--- config.mk ---
export PLATFORM = asap7
export DESIGN_NAME = exception_unit
export DESIGN_NICKNAME = d
export VERILOG_FILES = /design/src/rtl/exception_unit_pkg.sv /design/src/rtl/exception_unit_exc_priority_enc.sv /design/src/rtl/exception_unit.sv
export SDC_FILE = /design/constraint.sdc
export NUM_CORES = 1
export LEC_CHECK = 0
export BUFFER_PORTS_ARGS = -buffer_cell BUFx2_ASAP7_75t_R
export CAP_MARGIN = 10
export CORE_MARGIN = 1
export CORE_UTILIZATION = 58
export CORNER = TC
export CTS_CLUSTER_SIZE = 24
export DETAILED_ROUTE_END_ITERATION = 10
export GPL_ROUTABILITY_DRIVEN = 0
export PLACE_DENSITY = 0.86
export SKIP_CTS_REPAIR_TIMING = 1
export SLEW_MARGIN = 20
export SYNTH_ARGS = -nofsm -noshare
export SYNTH_HDL_FRONTEND = slang
export SYNTH_SLANG_ARGS = --single-unit
--- constraint.sdc ---
# times in ps, capacitances in fF
create_clock -name clk -period 360 [get_ports clk]
set_clock_uncertainty 20 [all_clocks]
set_input_delay 18 -clock clk [delete_from_list [all_inputs] [get_ports clk]]
set_output_delay 18 -clock clk [all_outputs]
set_load 5 [all_outputs]
--- src/rtl/exception_unit_pkg.sv ---
// Shared exception bus layout, flag priority order, FSM encoding and stage tag types.
// Flag vectors use bus order: index i corresponds to bus bit EXC_OFF_ADDRL + i.
package exception_unit_pkg;

  localparam int EXC_W         = 70;
  localparam int EXC_OFF_TR    = 69;
  localparam int EXC_OFF_OVF   = 68;
  localparam int EXC_OFF_RI    = 67;
  localparam int EXC_OFF_SYS   = 66;
  localparam int EXC_OFF_ADDRS = 65;
  localparam int EXC_OFF_ADDRL = 64;
  localparam int EXC_OFF_EPC   = 32;
  localparam int EXC_OFF_BADVA = 0;

  localparam int NFLAG     = 6;
  localparam int F_ADDRL   = EXC_OFF_ADDRL - EXC_OFF_ADDRL;
  localparam int F_ADDRS   = EXC_OFF_ADDRS - EXC_OFF_ADDRL;
  localparam int F_SYSCALL = EXC_OFF_SYS   - EXC_OFF_ADDRL;
  localparam int F_RI      = EXC_OFF_RI    - EXC_OFF_ADDRL;
  localparam int F_OVF     = EXC_OFF_OVF   - EXC_OFF_ADDRL;
  localparam int F_TR      = EXC_OFF_TR    - EXC_OFF_ADDRL;

  // Highest priority first.
  localparam int PRIO [NFLAG] = '{F_RI, F_SYSCALL, F_OVF, F_TR, F_ADDRL, F_ADDRS};

  typedef logic [NFLAG-1:0] flags_t;

  typedef enum logic [1:0] {
    S_IDLE   = 2'd0,
    S_SIGNAL = 2'd1,
    S_DRAIN  = 2'd2
  } state_t;

  typedef struct packed {
    logic        valid;
    logic        ri;
    logic        syscall;
    logic [31:0] pc;
  } ex_tag_t;

  typedef struct packed {
    logic        valid;
    logic        ri;
    logic        syscall;
    logic        ovf;
    logic        tr;
    logic [31:0] pc;
  } mem_tag_t;

  function automatic logic [EXC_W-1:0] pack_bus(flags_t f, logic [31:0] epc,
                                                logic [31:0] badva);
    return {f, epc, badva};
  endfunction

endpackage

--- src/rtl/exception_unit_exc_priority_enc.sv ---
// Picks the single highest-priority raised flag; one-hot out, all-zero when none.
// Purely combinational, no backpressure.
module exc_priority_enc
  import exception_unit_pkg::*;
(
  input  flags_t flags,
  output flags_t win
);

  logic found;

  always_comb begin
    win   = '0;
    found = 1'b0;
    for (int i = 0; i < NFLAG; i++) begin
      if (!found && flags[PRIO[i]]) begin
        win[PRIO[i]] = 1'b1;
        found        = 1'b1;
      end
    end
  end

endmodule

--- src/rtl/exception_unit.sv ---
// Carries ID/EX/MEM exception flags to the MEM commit point and pulses the CP0 bus.
// Bus pulse one cycle after detection, then flush for FLUSH_CYCLES; stall freezes tags.
module exception_unit #(
  parameter int FLUSH_CYCLES = 2,
  parameter int EXC_W        = 70
) (
  input  logic             clk,
  input  logic             reset,
  input  logic             stall,
  input  logic             id_valid,
  input  logic             id_ri,
  input  logic             id_syscall,
  input  logic [31:0]      id_pc,
  input  logic             ex_ovf,
  input  logic             ex_tr,
  input  logic             mem_addrl,
  input  logic             mem_addrs,
  input  logic [31:0]      mem_addr,
  input  logic             exl,
  output logic [EXC_W-1:0] exception_bus,
  output logic             flush_all,
  output logic             busy
);
  import exception_unit_pkg::*;

  localparam int CNT_W = (FLUSH_CYCLES > 1) ? $clog2(FLUSH_CYCLES) : 1;

  state_t           state_q, state_d;
  ex_tag_t          ex_q, ex_d;
  mem_tag_t         mem_q, mem_d;
  logic [CNT_W-1:0] cnt_q, cnt_d;
  logic [EXC_W-1:0] bus_q, bus_d;
  logic             flush_q, flush_d;
  logic             busy_q, busy_d;
  flags_t           raw, win;
  logic             detect;

  // Address faults only count for a real instruction sitting in MEM.
  assign raw = {mem_q.tr, mem_q.ovf, mem_q.ri, mem_q.syscall,
                mem_q.valid & mem_addrs, mem_q.valid & mem_addrl};

  exc_priority_enc u_enc (
    .flags (raw),
    .win   (win)
  );

  assign detect = (state_q == S_IDLE) && !stall && !exl && (|raw);

  always_comb begin
    ex_d  = ex_q;
    mem_d = mem_q;
    if (flush_q) begin
      ex_d  = '0;
      mem_d = '0;
    end else if (!stall) begin
      ex_d        = '0;
      if (id_valid) begin
        ex_d.valid   = 1'b1;
        ex_d.ri      = id_ri;
        ex_d.syscall = id_syscall;
        ex_d.pc      = id_pc;
      end
      mem_d.valid   = ex_q.valid;
      mem_d.ri      = ex_q.ri;
      mem_d.syscall = ex_q.syscall;
      mem_d.ovf     = ex_q.valid & ex_ovf;
      mem_d.tr      = ex_q.valid & ex_tr;
      mem_d.pc      = ex_q.pc;
    end
  end

  always_comb begin
    state_d = state_q;
    cnt_d   = cnt_q;
    bus_d   = '0;
    case (state_q)
      S_IDLE: begin
        if (detect) begin
          state_d = S_SIGNAL;
          bus_d   = pack_bus(win, mem_q.pc,
                             (win[F_ADDRL] | win[F_ADDRS]) ? mem_addr : 32'd0);
        end
      end
      S_SIGNAL: begin
        state_d = S_DRAIN;
        cnt_d   = CNT_W'(FLUSH_CYCLES - 1);
      end
      S_DRAIN: begin
        if (cnt_q == '0) state_d = S_IDLE;
        else             cnt_d   = cnt_q - CNT_W'(1);
      end
      default: state_d = S_IDLE;
    endcase
    flush_d = (state_d != S_IDLE);
    busy_d  = (state_d != S_IDLE);
  end

  always_ff @(posedge clk) begin
    if (reset) begin
      state_q <= S_IDLE;
      ex_q    <= '0;
      mem_q   <= '0;
      cnt_q   <= '0;
      bus_q   <= '0;
      flush_q <= 1'b0;
      busy_q  <= 1'b0;
    end else begin
      state_q <= state_d;
      ex_q    <= ex_d;
      mem_q   <= mem_d;
      cnt_q   <= cnt_d;
      bus_q   <= bus_d;
      flush_q <= flush_d;
      busy_q  <= busy_d;
    end
  end

  assign exception_bus = bus_q;
  assign flush_all     = flush_q;
  assign busy          = busy_q;

endmodule

; ---- Yosys cells after proc, flatten, opt, wreduce, memory -nomap -nowiden
; Cells that the tools add are included.
[totals]
wordCells = 64
inputBits = 75
ff_bits = 146
[classes]
eq_ne = 2
n_mux = 16
n_reduce_logical = 22
add_sub_neg = 1
bitwise_logic = 8
[ops]
columns = cell, n
row1 = two-way mux 35 bit, 1
row2 = two-way mux 1 bit, 11
row3 = logical AND 1 bit, 8
row4 = zero test 1 bit, 7
row5 = one-hot mux 2 bit (3 select lines), 1
row6 = OR reduction 6 bit, 1
row7 = AND 1 bit, 4
row8 = two-way mux 2 bit, 2
row9 = nonzero test 2 bit, 2
row10 = OR reduction 4 bit, 1
row11 = NOT 1 bit, 3
row12 = OR reduction 3 bit, 1
row13 = equality test 2 x 1 -> 1 bit (second input constant), 1
row14 = equality test 2 bit (second input constant), 1
row15 = zero test 2 bit, 1
row16 = one-hot mux 1 bit (2 select lines), 1
row17 = OR reduction 2 bit, 1
row18 = OR 1 bit, 1
row19 = subtractor 1 bit (second input constant), 1

; ---- Logic depth before layout (Yosys ltp)
; Gate-level depths: netlist (run 1).
[depth]
ltp_word = 19
ltp_mapped = 6

; ---- Hierarchy
; Synthesis (run 1) repeated with hierarchy kept, for this count alone.
[unflattened]
hier_cells = 537
hier_area_um2 = 75.160
[modules_own_cells]
columns = module, cells_each, area_per_inst_um2, seq_area_each_um2, n_inst
row1 = exception_unit, 526, 74.096, 42.574, 1
row2 = exc_priority_enc, 11, 1.064, 0.000, 1

; ---- Least setup slack after synthesis (run 1)
; No wires, ideal clock.
[synth_path]
path_type = register -> register
startpoint = reg state_q[1]
endpoint = reg bus_q[35] (netlist: exception_bus[35])
arrival_ps = 209.4
setup_time_ps = 20.3
period_less_slack_ps = 249.7
path_stages_with_launch = 7
setup_slack_ps = 110.3
required_ps = 319.7
n_path_buf = 2
path_cell_list = DFFHQNx1 > INVx1 > OR5x1 > AO21x1 > BUFx6f > BUFx12f > NOR2x2
[synth_via]
elab_chain_len = 6
elab_cells_between_ends = 7
[synth_lines]
columns = item, line_no
row1 = from (decl), exception_unit.sv:28  ; state_t state_q, state_d;
row2 = from (signal assigned), exception_unit.sv:108  ; state_q <= state_d;
row3 = zero test 2 bit (*), "exception_unit.sv:47, exception_unit.sv:76"
row4 = logical AND 1 bit (3 in series), exception_unit.sv:47  ; assign detect = (state_q == S_IDLE) && !stall && !exl && (|raw);
row5 = NOT 1 bit (no source line), --
row6 = OR reduction 3 bit (no source line) (*), --
row7 = to (signal assigned), exception_unit.sv:112  ; bus_q <= bus_d;
row8 = to (decl), exception_unit.sv:32  ; logic [EXC_W-1:0] bus_q, bus_d;
; Mark *: on every way between the ends. The rest lies on a longest branch, timed or not.
; A chain may end at the register's enable or synchronous reset.

; ---- Worst setup path after layout (run 1)
[layout_path]
startpoint = reg state_q[1]
endpoint = reg bus_q[45] (netlist: exception_bus[45])
; Same word-level chain as after synthesis.

==> results of run 1 <==
## metrics by stage
stage | hold slack, ps | util
2_1_floorplan | -7.29 | -
3_3_place_gp | 14.5 | 0.688
3_5_place_dp | 16.2 | 0.688
4_1_cts | -71.7 | 0.741
5_1_grt | -52.4 | 0.831
6_report | -47.6 | 0.831
## flip-flops by register name (all words and copies together) (netlist names)
register	count
busy	1
cnt_q	1
ex_q	35
exception_bus	70
mem_q	37
state_q	2
## cells by family after synthesis
group | share of synthesized area
AOI/OAI and AO/OA | 0.126
DFF | 0.563
buffers and inverters | 0.107
and+or+nand+nor | 0.204
## final cells by class
class	instances	area, um2
flip-flops and latches	146	42.6
inverters	117	5.18
multi-input cells	230	24.9
fillers	416	21.3
clock buffers	26	6.15
well taps	82	2.39
repair buffers	305	22.5
clock inverters	6	0.496
## power groups by stage
stage	clock network [mW]	registers [mW]	logic (mW)
floorplan	0	0.524	0.0507
global placement	0	0.524	0.0652
detailed placement	0	0.525	0.0665
CTS	0.564	0.510	0.0668
global route	0.583	0.509	0.0944
finish	0.565	0.510	0.0908
## final timing paths
check                    startpoint                      endpoint  cells after the start
max           state_q[1]$_SDFF_PP0_  exception_bus[45]$_SDFF_PP0_                      6
min                       id_pc[19]         ex_q[19]$_SDFFE_PP0N_                      3
max reg2reg   state_q[1]$_SDFF_PP0_  exception_bus[45]$_SDFF_PP0_                      6
min reg2reg  mem_q[31]$_SDFFE_PP0N_  exception_bus[63]$_SDFF_PP0_                      1
## layer usage
layer / vias up / share of wire / global-route usage
M1: 2191 / - / -
M2: 2902 / 0.35 / 0.187
M3: 407 / 0.50 / 0.152
M4: 80 / 0.11 / 0.0448
M5: 2 / 0.041 / 0.0422
M6: 0 / 0 / 0
M7: - / 0 / 0
## critical path, stage by stage, from the launching register on
cell	delay [ps]
DFFHQNx1	67
INVx1	18
OR5x1	43
BUFx2	23
AO21x2	53
BUFx6f	46
NOR2x2	14
## placed cells by master, fill, tap and decap left out
cell type	instances
AOI21x1	1
INVx5	2
AND3x1	1
BUFx24	5
OAI21x1	1
BUFx4f	1
BUFx4	1
INVx3	5
OA21x2	1
BUFx10	18
AND2x2	71
INVx2	2
NAND2x1	37
NOR2x1	5
AO22x1	36
DFFHQNx1	146
AND4x1	3
BUFx6f	4
BUFx2	301
AND5x1	2
AND3x4	1
AND5x2	1
OR3x1	1
INVx1	114
NOR2x2	29
BUFx3	1
AO21x1	3
OR5x1	1
OA211x2	35
AO21x2	1
==> results.json, run 1 <==
{
  "postLayoutCellArea_um2": 104,
  "track_usage": 0.0855,
  "slew_headroom": 0.0599,
  "grt_pass1_wl_um": 1960,
  "clk_pin_slew_worst_paths_ps": 16,
  "drc": 0,
  "power.switching_uw": 245,
  "power_density_nw_per_um2": 11200,
  "maxCapViolations": 0,
  "io_buffers": 146,
  "dp_slack_ps": 66.5,
  "required_ps": 407,
  "rsz0062_at_grt": "no",
  "cts.sinks": 146,
  "wl_m4_um": 176,
  "io_pins": 147,
  "async_flop_share": 0,
  "synth_fp_nets": 598,
  "synth_top_area_share": 0.563,
  "cts_max_level": 4,
  "final_cells": 912,
  "seq_area_frac_synth": 0.563,
  "syn_area_um2": 75.6,
  "dr.pass1.iters": 3,
  "routed-via-count": 5582,
  "hold_violations": 64,
  "clockRootBuffer": "BUFx4",
  "cp_max_fo": 14,
  "synth-seq-cells": 146,
  "layout-drive-gt1-share": 0.577,
  "grt_max_degree": 109,
  "syn_avg_cell_area_um2": 0.145,
  "setup_ws_ps": 48.2,
  "max_freq_mhz": 3210,
  "n_antenna_cell": 0,
  "setup_viol": 0,
  "status": "complete, but fails checks",
  "wl_per_cell_um": 1.81,
  "total_power_mw": 1.17,
  "swShare": 0.210,
  "numCtsBuffers": 17,
  "wl_m3_um": 828,
  "die_h_um": 13.4,
  "ant_nets": 0,
  "period_share": 0.866,
  "p_leak_nw": 99.9,
  "worstPathArrival_ps": 359,
  "worstSetupEndpointType": "register",
  "via_per_inst": 6.12,
  "postSynthCellCount": 523,
  "cts_tree": "done",
  "vdd_drop_max_mv": 4.72,
  "synthFlopType": "DFFHQNx1",
  "power_frac_comb": 0.078,
  "r2r_slack_ps": 48,
  "start_util": 0.602,
  "die_width_um": 13.4,
  "p_int_uw": 920,
  "wl_um": 1650,
  "synth_most_common_cell": "DFFHQNx1",
  "synth.cells.most_frequent": "DFFHQNx1, INVx1, AND2x2",
  "yosysTopAreaCell": "DFFHQNx1",
  "dp_cells": 725,
  "fp-row-count": 41,
  "yosysUniqueCellTypes": 25,
  "m2Wirelength_um": 577,
  "seqPwrFrac": 0.437,
  "hold_class": "in -> reg",
  "synth.area.top_cells": "DFFHQNx1, AND2x2, INVx1",
  "core_area_um2": 126,
  "gr-total-overflow": 0,
  "layout.nets": 892,
  "tns_ps": 0,
  "placed_cell_area_um2": 86.3,
  "clkPwrFrac": 0.485,
  "hpwl_um": 895,
  "slew_violations": 0,
  "start_kind": "register",
  "die-area_um2": 180,
  "violations": "negative hold slack",
  "yosys_warnings": 1,
  "clockBufferDepth": 2,
  "criticalPathCategory": "reg -> reg",
  "worst_pin_slew_ps": 301,
  "area_growth_pct": 37.9,
  "drt_iter0_drc": 110,
  "fin_crit_ps": 312,
  "holdWs_ps": -47.6,
  "grt_pass1_vias": 4436,
  "insertion_delay_ps": 84
}
Note: power is estimated with default switching activity, not from simulation.
==> inputs of run 2 (changes only) <==
--- a/config.mk
+++ b/config.mk
@@ -8,12 +8,11 @@
 export BUFFER_PORTS_ARGS = -buffer_cell BUFx2_ASAP7_75t_R
 export CAP_MARGIN = 10
 export CORE_MARGIN = 1
-export CORE_UTILIZATION = 58
+export CORE_UTILIZATION = 40
 export CORNER = TC
 export CTS_CLUSTER_SIZE = 24
 export DETAILED_ROUTE_END_ITERATION = 10
 export GPL_ROUTABILITY_DRIVEN = 0
-export PLACE_DENSITY = 0.86
 export SKIP_CTS_REPAIR_TIMING = 1
 export SLEW_MARGIN = 20
 export SYNTH_ARGS = -nofsm -noshare
==> run 2 against run 1 <==
Count of clock-buffer cells in the layout did not move; hold slack got worse by 0.82 ps; clock power fell by 15%; first-iteration DRC count fell by 29%; sequential share of layout area rose by 0.17 points; via count fell by 7.5%; the run still ends with negative hold slack unresolved; sequential cell count did not move; non-clock buffer count rose by 3.
==> results.json, run 2 (synthesis results as in run 1) <==
{
  "core_area_um2": 185,
  "grt-busiest-layer": "M2",
  "hold_class": "in -> reg",
  "cp_max_fo": 15,
  "placed_cell_area_um2": 86.9,
  "hold_violations": 65,
  "tns_ps": 0,
  "drc": 0,
  "mostFrequentLayoutCell": "BUFx2",
  "die-area_um2": 248,
  "die_width_um": 15.8,
  "setup_viol": 0,
  "n_antenna_cell": 0,
  "numCtsBuffers": 17,
  "wl_um": 1420,
  "wl_per_cell_um": 1.53,
  "power_density_nw_per_um2": 10400,
  "layout.cells.most_common_list": "BUFx2, DFFHQNx1, INVx1",
  "criticalPathCategory": "reg -> reg",
  "dp_slack_ps": 80.0,
  "layout-drive-gt1-share": 0.578,
  "slew_headroom": 0.456,
  "vdd_drop_max_mv": 3.42,
  "cts_max_level": 4,
  "rsz0062_at_grt": "no",
  "max_freq_mhz": 3420,
  "grt_max_degree": 70,
  "fin_crit_ps": 293,
  "nFillCells": 888,
  "ant_nets": 0,
  "setup_ws_ps": 67.5,
  "area_growth_pct": 37.3,
  "dr.pass1.iters": 2,
  "slew_violations": 0,
  "drt_iter0_drc": 78,
  "grt_pass1_wl_um": 1990,
  "grt_pass1_vias": 4242,
  "track_usage": 0.0631,
  "io_buffers": 146,
  "gr-usage-m3": 0.110,
  "status": "complete, but fails checks",
  "use_m2": 0.143,
  "io_pins": 147,
  "worst_pin_slew_ps": 174,
  "p_leak_nw": 97.9,
  "gr-total-overflow": 0,
  "worstSetupEndpointType": "register",
  "maxCapViolations": 0,
  "largest_register_ffs": 70,
  "cts_tree": "done",
  "routed-via-count": 5164,
  "layout.nets": 895,
  "violations": "negative hold slack",
  "start_util": 0.408,
  "fin_util": 0.561,
  "hpwl_um": 899,
  "die_h_um": 15.8,
  "via_per_inst": 5.54,
  "insertion_delay_ps": 82,
  "clockBufferDepth": 2,
  "worstPathArrival_ps": 338,
  "clockRootBuffer": "BUFx4",
  "cts.sinks": 146,
  "clk_pin_slew_worst_paths_ps": 16,
  "start_kind": "register",
  "period_share": 0.813,
  "postLayoutCellArea_um2": 104,
  "required_ps": 406,
  "holdWs_ps": -48.4,
  "m4_usage": 0.0279,
  "fp-row-count": 50
}
## run 2: changes by cell type in the layout (fill, tap and decap cells not counted), moves of 2 or more
cell    delta
BUFx2      +4
BUFx24     -3
BUFx3      +2
INVx5      -2
## run 2: critical path: stages, from the launching register on
cell and delay [ps]:
DFFHQNx1 64, INVx2 16, OR5x1 45, BUFx2 23, AO21x2 42, BUFx6f 39, NAND2x1 22
## run 2: path summary, 6_finish.rpt
check                        start                            to  slack (ps)  depth (start not counted)
min reg2reg  mem_q[2]$_SDFFE_PP0N_  exception_bus[34]$_SDFF_PP0_          31                          1
min                       id_pc[9]          ex_q[9]$_SDFFE_PP0N_         -48                          3
max          state_q[0]$_SDFF_PP0_               busy$_SDFF_PP0_          67                          6
max reg2reg  state_q[0]$_SDFF_PP0_               busy$_SDFF_PP0_          67                          6
## run 2: routing by layer
| layer | wire (um) | vias to the layer above |
|---|---|---|
| M2 | 567 | 2661 |
| M5 | 75 | 0 |
| M6 | 0 | 0 |
| M4 | 112 | 82 |
| M3 | 667 | 225 |
| M7 | 0 | - |
| M1 | - | 2196 |
## run 2: report_power, final
| part | internal (mW) | total (mW) | leakage [nW] | switching (mW) |
|---|---|---|---|---|
| Combinational | 0.0509 | 0.0896 | 57.6 | 0.0386 |
| Clock | 0.296 | 0.480 | 8.01 | 0.184 |
| Sequential | 0.500 | 0.510 | 32.3 | 0.0102 |
## run 2: metrics by stage
step | cells | total power [mW]
global placement | 744 | 0.591
detailed placement | 744 | 0.592
global route | 932 | 1.11
CTS | 775 | 1.06
floorplan | 523 | 0.575
finish | 932 | 1.08
## run 2: layout make-up
cell class | instances | area, um2 | share of cell area
inverter | 117 | 5.18 | 0.0498
clock inverter | 5 | 0.408 | 0.00393
multi-input combinational | 230 | 24.9 | 0.240
tap | 100 | 2.92 | 0.0281
sequential | 146 | 42.6 | 0.410
clock buffer | 26 | 5.10 | 0.0491
timing repair buffer | 308 | 22.7 | 0.219
==> inputs of run 3 (changes only) <==
==> constraint.sdc (replaced) <==
# times in ps, capacitances in fF
create_clock -name clk -period 280 [get_ports clk]
set_clock_uncertainty 20 [all_clocks]
set_input_delay 14 -clock clk [delete_from_list [all_inputs] [get_ports clk]]
set_output_delay 14 -clock clk [all_outputs]
set_load 5 [all_outputs]
==> run 3 against run 2 <==
Utilization is 0.49 points higher; via count is 1.0% lower; sequential power is 28% higher; the run still ends with negative hold slack unresolved; critical path type unchanged; critical path depth is 1 lower; sequential cell count stayed put.
==> results.json, run 3 (synthesis results as in run 1) <==
{
  "dp_slack_ps": 17.3,
  "power_frac_comb": 0.083,
  "swShare": 0.209,
  "drc": 0,
  "hold_violations": 60,
  "grt_pass1_wl_um": 2000,
  "power_density_nw_per_um2": 13600,
  "placed_cell_area_um2": 87.3,
  "clkPwrFrac": 0.456,
  "multi_input_area_um2": 24.9,
  "postLayoutCellArea_um2": 105,
  "numCtsBuffers": 17,
  "insertion_delay_ps": 83,
  "cts_max_level": 4,
  "layout.cells.most_common_list": "BUFx2, DFFHQNx1, INVx1",
  "required_ps": 329,
  "grt_pass1_vias": 4283,
  "power.switching_uw": 297,
  "status": "complete, but fails checks",
  "critical_path.n_buffers_inverters": 2,
  "mostFrequentLayoutCell": "BUFx2",
  "cp_slowest_cell": "DFFHQNx1",
  "cts_tree": "done",
  "final_cells": 938,
  "vdd_drop_max_mv": 4.96,
  "start_kind": "register",
  "dr.pass1.iters": 4,
  "die_h_um": 15.8,
  "seq_area_um2": 42.6,
  "fin_crit_ps": 262,
  "io_buffers": 146,
  "wl_um": 1430,
  "violations": "negative hold slack",
  "critPathTopFamily": "simple AND/OR/NAND/NOR gates",
  "largest_register_ffs": 70,
  "holdWs_ps": -51.7,
  "hpwl_um": 922,
  "slowest_delay_ps": 54,
  "clk_pin_slew_worst_paths_ps": 15,
  "setup_ws_ps": 17.9,
  "layout.nets": 901,
  "p_leak_nw": 99.4,
  "worstSetupEndpointType": "register",
  "fin_util": 0.566,
  "cp_max_fo": 32,
  "gr-total-overflow": 0,
  "fp-row-count": 50,
  "start_util": 0.408,
  "core_area_um2": 185,
  "via_per_inst": 5.45,
  "tns_ps": 0,
  "rsz0062_at_grt": "no",
  "cts.sinks": 146,
  "slew_violations": 0,
  "maxCapViolations": 0,
  "worstPathArrival_ps": 311,
  "clockBufferDepth": 2,
  "routed-via-count": 5111,
  "p_int_mw": 1.12,
  "criticalPathCategory": "reg -> reg",
  "drt_iter0_drc": 62,
  "wl_per_cell_um": 1.52,
  "period_share": 0.936,
  "io_pins": 147,
  "die_width_um": 15.8,
  "worst_pin_slew_ps": 151,
  "area_growth_pct": 38.5,
  "layout-drive-gt1-share": 0.581,
  "track_usage": 0.0637,
  "clockRootBuffer": "BUFx4",
  "dp_cells": 748,
  "nFillCells": 946,
  "grt_max_degree": 57,
  "hold_class": "in -> reg",
  "setup_viol": 0,
  "ant_nets": 0,
  "die-area_um2": 248,
  "n_antenna_cell": 0,
  "crit_chain": "BUFx3, AND5x2, AND3x4, AND2x2, BUFx2",
  "seqPwrFrac": 0.461,
  "slew_headroom": 0.528,
  "max_freq_mhz": 3820
}
run 3: worst min-delay path, cell delays in order:
cell and delay [ps]:
BUFx2 15, AO22x1 18, AND2x2 18
run 3: power by group through the flow:
stage | Sequential (mW) | Combinational, mW | Clock (mW)
detailed placement | 0.674 | 0.0881 | 0
floorplan | 0.674 | 0.0651 | 0
global placement | 0.674 | 0.0876 | 0
CTS | 0.655 | 0.0886 | 0.658
finish | 0.655 | 0.118 | 0.648
global route | 0.655 | 0.124 | 0.676
run 3: final timing paths:
path,startpoint,endpoint,slack (ps),depth (start not counted)
worst max register to register,state_q[1]$_SDFF_PP0_,exception_bus[20]$_SDFF_PP0_,18,5
worst min register to register,mem_q[0]$_SDFFE_PP0N_,exception_bus[32]$_SDFF_PP0_,33,1
worst max-delay path,state_q[1]$_SDFF_PP0_,exception_bus[20]$_SDFF_PP0_,18,5
worst min-delay path,id_pc[9],ex_q[9]$_SDFFE_PP0N_,-52,3
run 3: per-stage QoR:
step / hold slack (ps) / total power [mW]
after floorplan: -11.3 / 0.739
after global placement: 11.5 / 0.762
after detailed placement: 12.8 / 0.763
after CTS: -75.7 / 1.40
after global routing: -56.7 / 1.46
final: -51.7 / 1.42
run 3: per-layer routing:
layer	routed length, um	GRT usage	share of wire	vias to the layer above
M1	-	-	-	2208
M5	72	0.0314	0.050	0
M3	684	0.111	0.48	217
M2	560	0.141	0.39	2608
M4	113	0.0324	0.079	78
M7	0	0	0	-
M6	0	0	0	0
run 3: area by class of cell:
type / count / area share
sequential: 146 / 0.406
clock buffer: 28 / 0.0535
timing repair buffer: 314 / 0.222
clock inverter: 3 / 0.00251
tap: 100 / 0.0278
inverter: 117 / 0.0494
multi-input combinational: 230 / 0.238
